<file path="config.mk">
export PLATFORM = ihp-sg13g2
export DESIGN_NAME = memoria_datos_es
export DESIGN_NICKNAME = d
export VERILOG_FILES = /design/src/rtl/memoria_datos_es_pkg.sv /design/src/rtl/memoria_datos_es_sincronizador_entrada.sv /design/src/rtl/memoria_datos_es.sv
export SDC_FILE = /design/constraint.sdc
export NUM_CORES = 2
export LEC_CHECK = 0
export BUFFER_PORTS_ARGS = -buffer_cell sg13g2_buf_1
export CAP_MARGIN = 15
export CORE_UTILIZATION = 61
export DETAILED_ROUTE_END_ITERATION = 8
export GPL_ROUTABILITY_DRIVEN = 0
export PLACE_DENSITY_LB_ADDON = 0.3
export SYNTH_ARGS = -nofsm -noshare
export SYNTH_HDL_FRONTEND = slang
export SYNTH_SLANG_ARGS = --single-unit
</file>
<file path="constraint.sdc">
create_clock -name Clk -period 2.4 [get_ports Clk]
set_input_delay 0.24 -clock Clk [delete_from_list [all_inputs] [get_ports Clk]]
set_output_delay 0.24 -clock Clk [all_outputs]
set_load 0.05 [all_outputs]
</file>
<file path="src/rtl/memoria_datos_es_pkg.sv">
// Shared definitions for the data-side bus responder: I/O register addresses,
// timer control bit positions, RAM size limit and the address decoder.
package memoria_datos_es_pkg;

  localparam int RAM_MAX = 240;

  localparam logic [7:0] DIR_PORT_OUT   = 8'hF0;
  localparam logic [7:0] DIR_PORT_IN    = 8'hF1;
  localparam logic [7:0] DIR_EDGE_FLAGS = 8'hF2;
  localparam logic [7:0] DIR_TMR_CNT    = 8'hF3;
  localparam logic [7:0] DIR_TMR_CTRL   = 8'hF4;
  localparam logic [7:0] DIR_TMR_CMP    = 8'hF5;
  localparam logic [7:0] DIR_TMR_STAT   = 8'hF6;

  localparam int TMR_CTRL_EN_BIT  = 0;
  localparam int TMR_CTRL_CLR_BIT = 1;

  typedef enum logic [3:0] {
    SEL_NONE,
    SEL_RAM,
    SEL_PORT_OUT,
    SEL_PORT_IN,
    SEL_EDGE_FLAGS,
    SEL_TMR_CNT,
    SEL_TMR_CTRL,
    SEL_TMR_CMP,
    SEL_TMR_STAT
  } sel_e;

  // RAM occupies the bottom of the map; anything not matched is unmapped.
  function automatic sel_e decode_dir(input logic [7:0] dir, input int ram_words);
    sel_e sel;
    sel = SEL_NONE;
    if (int'(dir) < ram_words) begin
      sel = SEL_RAM;
    end else begin
      case (dir)
        DIR_PORT_OUT:   sel = SEL_PORT_OUT;
        DIR_PORT_IN:    sel = SEL_PORT_IN;
        DIR_EDGE_FLAGS: sel = SEL_EDGE_FLAGS;
        DIR_TMR_CNT:    sel = SEL_TMR_CNT;
        DIR_TMR_CTRL:   sel = SEL_TMR_CTRL;
        DIR_TMR_CMP:    sel = SEL_TMR_CMP;
        DIR_TMR_STAT:   sel = SEL_TMR_STAT;
        default:        sel = SEL_NONE;
      endcase
    end
    return sel;
  endfunction

endpackage

</file>
<file path="src/rtl/memoria_datos_es_sincronizador_entrada.sv">
// Two-flop synchronizer for the external input pins plus a rising-edge
// detector on the synchronized value. The edge pulse is derived from the
// synchronized value and its one-cycle-old copy, so it is glitch-free.
module sincronizador_entrada (
  input  logic       Clk,
  input  logic       Rst,
  input  logic [7:0] i_Datos,
  output logic [7:0] o_Sincronizado,
  output logic [7:0] o_Flanco
);

  logic [7:0] meta_q;
  logic [7:0] sinc_q;
  logic [7:0] previo_q;

  // Synchronizer chain and previous-value register for edge detection.
  always_ff @(posedge Clk or posedge Rst) begin
    if (Rst) begin
      meta_q   <= '0;
      sinc_q   <= '0;
      previo_q <= '0;
    end else begin
      meta_q   <= i_Datos;
      sinc_q   <= meta_q;
      previo_q <= sinc_q;
    end
  end

  assign o_Sincronizado = sinc_q;
  assign o_Flanco       = sinc_q & ~previo_q;

endmodule

</file>
<file path="src/rtl/memoria_datos_es.sv">
// Data-side bus responder: 240-byte RAM plus memory-mapped output port,
// synchronized input port with sticky edge flags and an optional prescaled
// timer with compare. Read data is combinational; writes commit on Clk.
// Optional timer block enabled by defining MEMORIA_DATOS_TIMER_EN.
module memoria_datos_es
  import memoria_datos_es_pkg::*;
#(
  parameter int RAM_WORDS    = 240,
  parameter int TMR_PRESCALE = 256
) (
  input  logic       Clk,
  input  logic       Rst,
  input  logic [7:0] i_Bus_Direccion_Datos,
  input  logic [7:0] i_Bus_Datos_S,
  input  logic       i_Lectura_Escritura,
  output logic [7:0] o_Bus_Datos_E,
  input  logic [7:0] i_Puerto_E,
  output logic [7:0] o_Puerto_S,
  output logic       o_Evento
);

  localparam int RAM_N = (RAM_WORDS > RAM_MAX) ? RAM_MAX : RAM_WORDS;
  localparam int AW    = (RAM_N > 1) ? $clog2(RAM_N) : 1;

  sel_e       sel;
  logic       wr;
  logic [7:0] ram_q [RAM_N];
  logic [AW-1:0] ram_idx;

  logic [7:0] port_out_q, port_out_d;
  logic [7:0] port_in;
  logic [7:0] flanco;
  logic [7:0] flags_q, flags_d;
  logic [7:0] rdata;

  assign sel     = decode_dir(i_Bus_Direccion_Datos, RAM_N);
  assign wr      = i_Lectura_Escritura;
  assign ram_idx = i_Bus_Direccion_Datos[AW-1:0];

  sincronizador_entrada u_sinc (
    .Clk            (Clk),
    .Rst            (Rst),
    .i_Datos        (i_Puerto_E),
    .o_Sincronizado (port_in),
    .o_Flanco       (flanco)
  );

  // RAM storage; deliberately not reset so contents survive Rst.
  always_ff @(posedge Clk) begin
    if (wr && sel == SEL_RAM) begin
      ram_q[ram_idx] <= i_Bus_Datos_S;
    end
  end

  // Next state for output port and edge flags; a new edge beats a W1C.
  always_comb begin
    port_out_d = port_out_q;
    flags_d    = flags_q;
    if (wr && sel == SEL_PORT_OUT) begin
      port_out_d = i_Bus_Datos_S;
    end
    if (wr && sel == SEL_EDGE_FLAGS) begin
      flags_d = flags_q & ~i_Bus_Datos_S;
    end
    flags_d = flags_d | flanco;
  end

  // Port and flag registers.
  always_ff @(posedge Clk or posedge Rst) begin
    if (Rst) begin
      port_out_q <= '0;
      flags_q    <= '0;
    end else begin
      port_out_q <= port_out_d;
      flags_q    <= flags_d;
    end
  end

`ifdef MEMORIA_DATOS_TIMER_EN
  localparam int PW = (TMR_PRESCALE > 1) ? $clog2(TMR_PRESCALE) : 1;
  localparam logic [PW-1:0] PRESC_TC = PW'(TMR_PRESCALE - 1);

  logic [PW-1:0] presc_q, presc_d;
  logic [7:0]    cnt_q, cnt_d;
  logic [7:0]    cmp_q, cmp_d;
  logic          en_q, en_d;
  logic          stat_q, stat_d;
  logic          clr_wr;
  logic          tick;
  logic [7:0]    cnt_inc;

  assign clr_wr  = wr && sel == SEL_TMR_CTRL && i_Bus_Datos_S[TMR_CTRL_CLR_BIT];
  assign tick    = en_q && presc_q == PRESC_TC;
  assign cnt_inc = cnt_q + 8'd1;

  // Timer next state: clear wins over a tick, match set wins over W1C.
  always_comb begin
    presc_d = presc_q;
    cnt_d   = cnt_q;
    cmp_d   = cmp_q;
    en_d    = en_q;
    stat_d  = stat_q;
    if (clr_wr) begin
      presc_d = '0;
      cnt_d   = '0;
    end else if (en_q) begin
      presc_d = tick ? '0 : presc_q + 1'b1;
      if (tick) begin
        cnt_d = cnt_inc;
      end
    end
    if (wr && sel == SEL_TMR_CTRL) begin
      en_d = i_Bus_Datos_S[TMR_CTRL_EN_BIT];
    end
    if (wr && sel == SEL_TMR_CMP) begin
      cmp_d = i_Bus_Datos_S;
    end
    if (wr && sel == SEL_TMR_STAT && i_Bus_Datos_S[0]) begin
      stat_d = 1'b0;
    end
    if (tick && !clr_wr && cnt_inc == cmp_q) begin
      stat_d = 1'b1;
    end
  end

  // Timer registers.
  always_ff @(posedge Clk or posedge Rst) begin
    if (Rst) begin
      presc_q <= '0;
      cnt_q   <= '0;
      cmp_q   <= 8'hFF;
      en_q    <= 1'b0;
      stat_q  <= 1'b0;
    end else begin
      presc_q <= presc_d;
      cnt_q   <= cnt_d;
      cmp_q   <= cmp_d;
      en_q    <= en_d;
      stat_q  <= stat_d;
    end
  end
`endif

  // Combinational read mux; unmapped locations read as zero.
  always_comb begin
    rdata = '0;
    case (sel)
      SEL_RAM:        rdata = ram_q[ram_idx];
      SEL_PORT_OUT:   rdata = port_out_q;
      SEL_PORT_IN:    rdata = port_in;
      SEL_EDGE_FLAGS: rdata = flags_q;
`ifdef MEMORIA_DATOS_TIMER_EN
      SEL_TMR_CNT:    rdata = cnt_q;
      SEL_TMR_CTRL:   rdata = {7'd0, en_q};
      SEL_TMR_CMP:    rdata = cmp_q;
      SEL_TMR_STAT:   rdata = {7'd0, stat_q};
`endif
      default:        rdata = '0;
    endcase
  end

  assign o_Bus_Datos_E = rdata;
  assign o_Puerto_S    = port_out_q;
`ifdef MEMORIA_DATOS_TIMER_EN
  assign o_Evento = (|flags_q) | stat_q;
`else
  assign o_Evento = |flags_q;
`endif

endmodule

</file>
==> run metrics <==
hold crit path type input port to async pin; CP Class flip-flop to flip-flop; ant diodes 0; CP Launch Type flip-flop; CP max stage delay 200 ps; RSZ-0062 raised after global routing yes; YS warnings 1; Post-DP HPWL 312 mm; final core utilization 0.748; Crit. Startpoint ram_q[203][1]; Simple-Gate Fraction of Synth Area 0.0594; vias per cell 6.66; largest net degree at the start of global routing 17; final cycle utilization of the critical path 1.20; leading area contributor after synthesis dfrbpq_1; cell row count 139; GRT Residual Overflow 0; initial antenna violation count 3; Die Span Y 563 um; DRC violations left 0; Metal4 track demand over resource 0.0214; die area 317000 um^2; final setup fails 9; Metal3 Routed Length 181 mm; crit path time final 2870 ps; Most used DFF post-synth dfrbpq_1; Worst R2R Start ram_q[203][1]; Seq/Total Area, Yosys 0.565; H-tree depth 6; number of buffers created by CTS 326; CTS Buffer Depth 4; Critical Path RT 2730 ps; final net count 9890; tap cells 0; CP top delay family buffers and inverters; nature of the critical path endpoint flip-flop; post-synthesis xor/xnor area fraction 0; filler instances 10200; critical path's slowest cell dfrbpq_1; Clock transition at path regs 30 ps; layer with the highest usage Metal2; post-synthesis mux area share 0.256; first-pass GRT wire length 581 mm; WL/cell 42.0 um; largest family of logic cells by synthesized area multiplexers; Initial Util 0.614; headroom to the max-slew limit 0.707; Hold Vio Cnt, Final 0; Synth top cells by count dfrbpq_1, mux2_1, nand2_1, o21ai_1, mux4_1; Reg area 96000 um^2; DRT Metal2 WL 196 mm; num ports 44; count leader, synth dfrbpq_1; Buf/Inv on CP 35; CORE AREA 277000 um^2; Static Leakage 6120 nW; clk root buf buf_16; Pwr Density 398 nW/um^2; Max rail drop VDD 0.0111 V; Metal2 GRT Util 0.379; Netlist cell types 35; WL Metal4 33.7 mm; Vias 65800; Starting DRT DRC Count 5457; clk sink count 1960; share of cells above drive strength 1 0.125; outcome finished, violations left; Yosys top cell area share 0.565; Worst EP arrival 3200 ps; Final Skew 1.86 ps; Slew Viols, Final 0; Max Cap Viol 0; DRT Pass-1 Iters 7; fin worst setup slack -470 ps; pins over their fanout limit 1; flops & latches, synth 1960; routed wire length 415 mm; Worst Max-Slew Pin Slew 735 ps; GRT Metal3 Usage 0.259; failing checks fanout limit, setup timing; IO Port Bufs 43; Syn Inst Count 6832; setup_tns -2690 ps; Compound-Gate Fraction of Synth Area 0.0491; post-route ant nets 0; worst-path fanout max 2; Skew-Pair Late Insertion Delay 450 ps; most used cell, CP buf_1; f_max 348 MHz; Synth Area per Inst 24.9 um^2; Layout area overhead 21.9%; CTS tree built; mapped cell area 170000 um^2; Die Wd 563 um; gr usage total 0.163; Area contributors post-synth dfrbpq_1, mux2_1, mux4_1, o21ai_1, nand2_1; Multi-input gate area 62200 um^2; vias in the first global route 66000
-- power breakdown --
part           internal [mW]  switching [mW]  total (mW)
clock network           20.4            10.3        30.7
registers               46.3           0.578        46.9
logic                   2.33            2.50        4.83
total                   69.0            13.4        82.4
-- sequential cells by signal, summed over array words and instances, names as in the netlist --
| register | cells |
|---|---|
| u_sinc.o_Sincronizado | 8 |
| u_sinc.meta_q | 8 |
| ram_q | 1920 |
| u_sinc.previo_q | 8 |
| o_Puerto_S | 8 |
| flags_q | 8 |
-- cell usage in the layout, fill, tap and decap left out, types with 204 or more instances in the layout --
master and n:
o21ai_1 629, nand2_1 643, buf_16 379, nor2_1 204, buf_8 253, tiehi 1920
buf_1 788, buf_2 301, mux2_1 1454, mux4_1 448, dfrbpq_1 1946, buf_4 216
-- path summary, 6_finish.rpt --
kind,end,slack (ps),cells past startpoint
worst max-delay path,ram_q[203][1],-470,36
worst min-delay path,o_Puerto_S[6],140,2
worst max register to register,ram_q[203][1],-470,36
worst min register to register,u_sinc.o_Sincronizado[1],190,0
max in group asynchronous,u_sinc.meta_q[4],1690,4
min in group Clk,ram_q[175][4],150,3
-- metrics by stage --
| stage | std cells | power [mW] | setup slack (ps) | hold slack [ps] | area, um^2 |
|---|---|---|---|---|---|
| CTS | 9824 | 81.9 | -534 | 14.1 | 206000 |
| detailed placement | 9457 | 51.6 | -654 | 184 | 190000 |
| global route | 9872 | 83.7 | -679 | 43.0 | 207000 |
| floorplan | 8751 | 50.1 | 395 | 184 | 184000 |
| global placement | 9456 | 51.5 | -641 | 184 | 190000 |
| finish | 9872 | 82.4 | -470 | 135 | 207000 |
-- final cells by class --
class,count,area share
repair buffers,1608,0.0946
clock buffers,337,0.0738
inverters,26,0.000709
tie cells,1920,0.0673
multi-input cells,4021,0.300
flip-flops and latches,1960,0.464
-- metal layers --
layer   up-vias  part of all wire
Metal3     3152              0.44
Metal2    31700              0.47
Metal1    30700                 -
Metal5        -            0.0083
Metal4      216             0.081
-- repair_timing --
action / 4_1_cts / 5_1_grt
pin swaps: 43 / 49
setup endpoints to repair: 8 / 8
endpoints found under the hold margin: 8 / 0
hold buffers: 8 / 0
gates resized for setup: 94 / 59
setup buffers: 25 / 50
-- cell families (layout without fill, tap and decap cells) --
| family | count (synthesis) | in the layout |
|---|---|---|
| flops | 1960 | 1960 |
| simple gates | 1246 | 1246 |
| compound gates | 870 | 870 |
| other cells | 1 | 1920 |
| mux | 1905 | 1905 |
| buf+inv | 850 | 1971 |
Power figures use the tool's default switching activity.
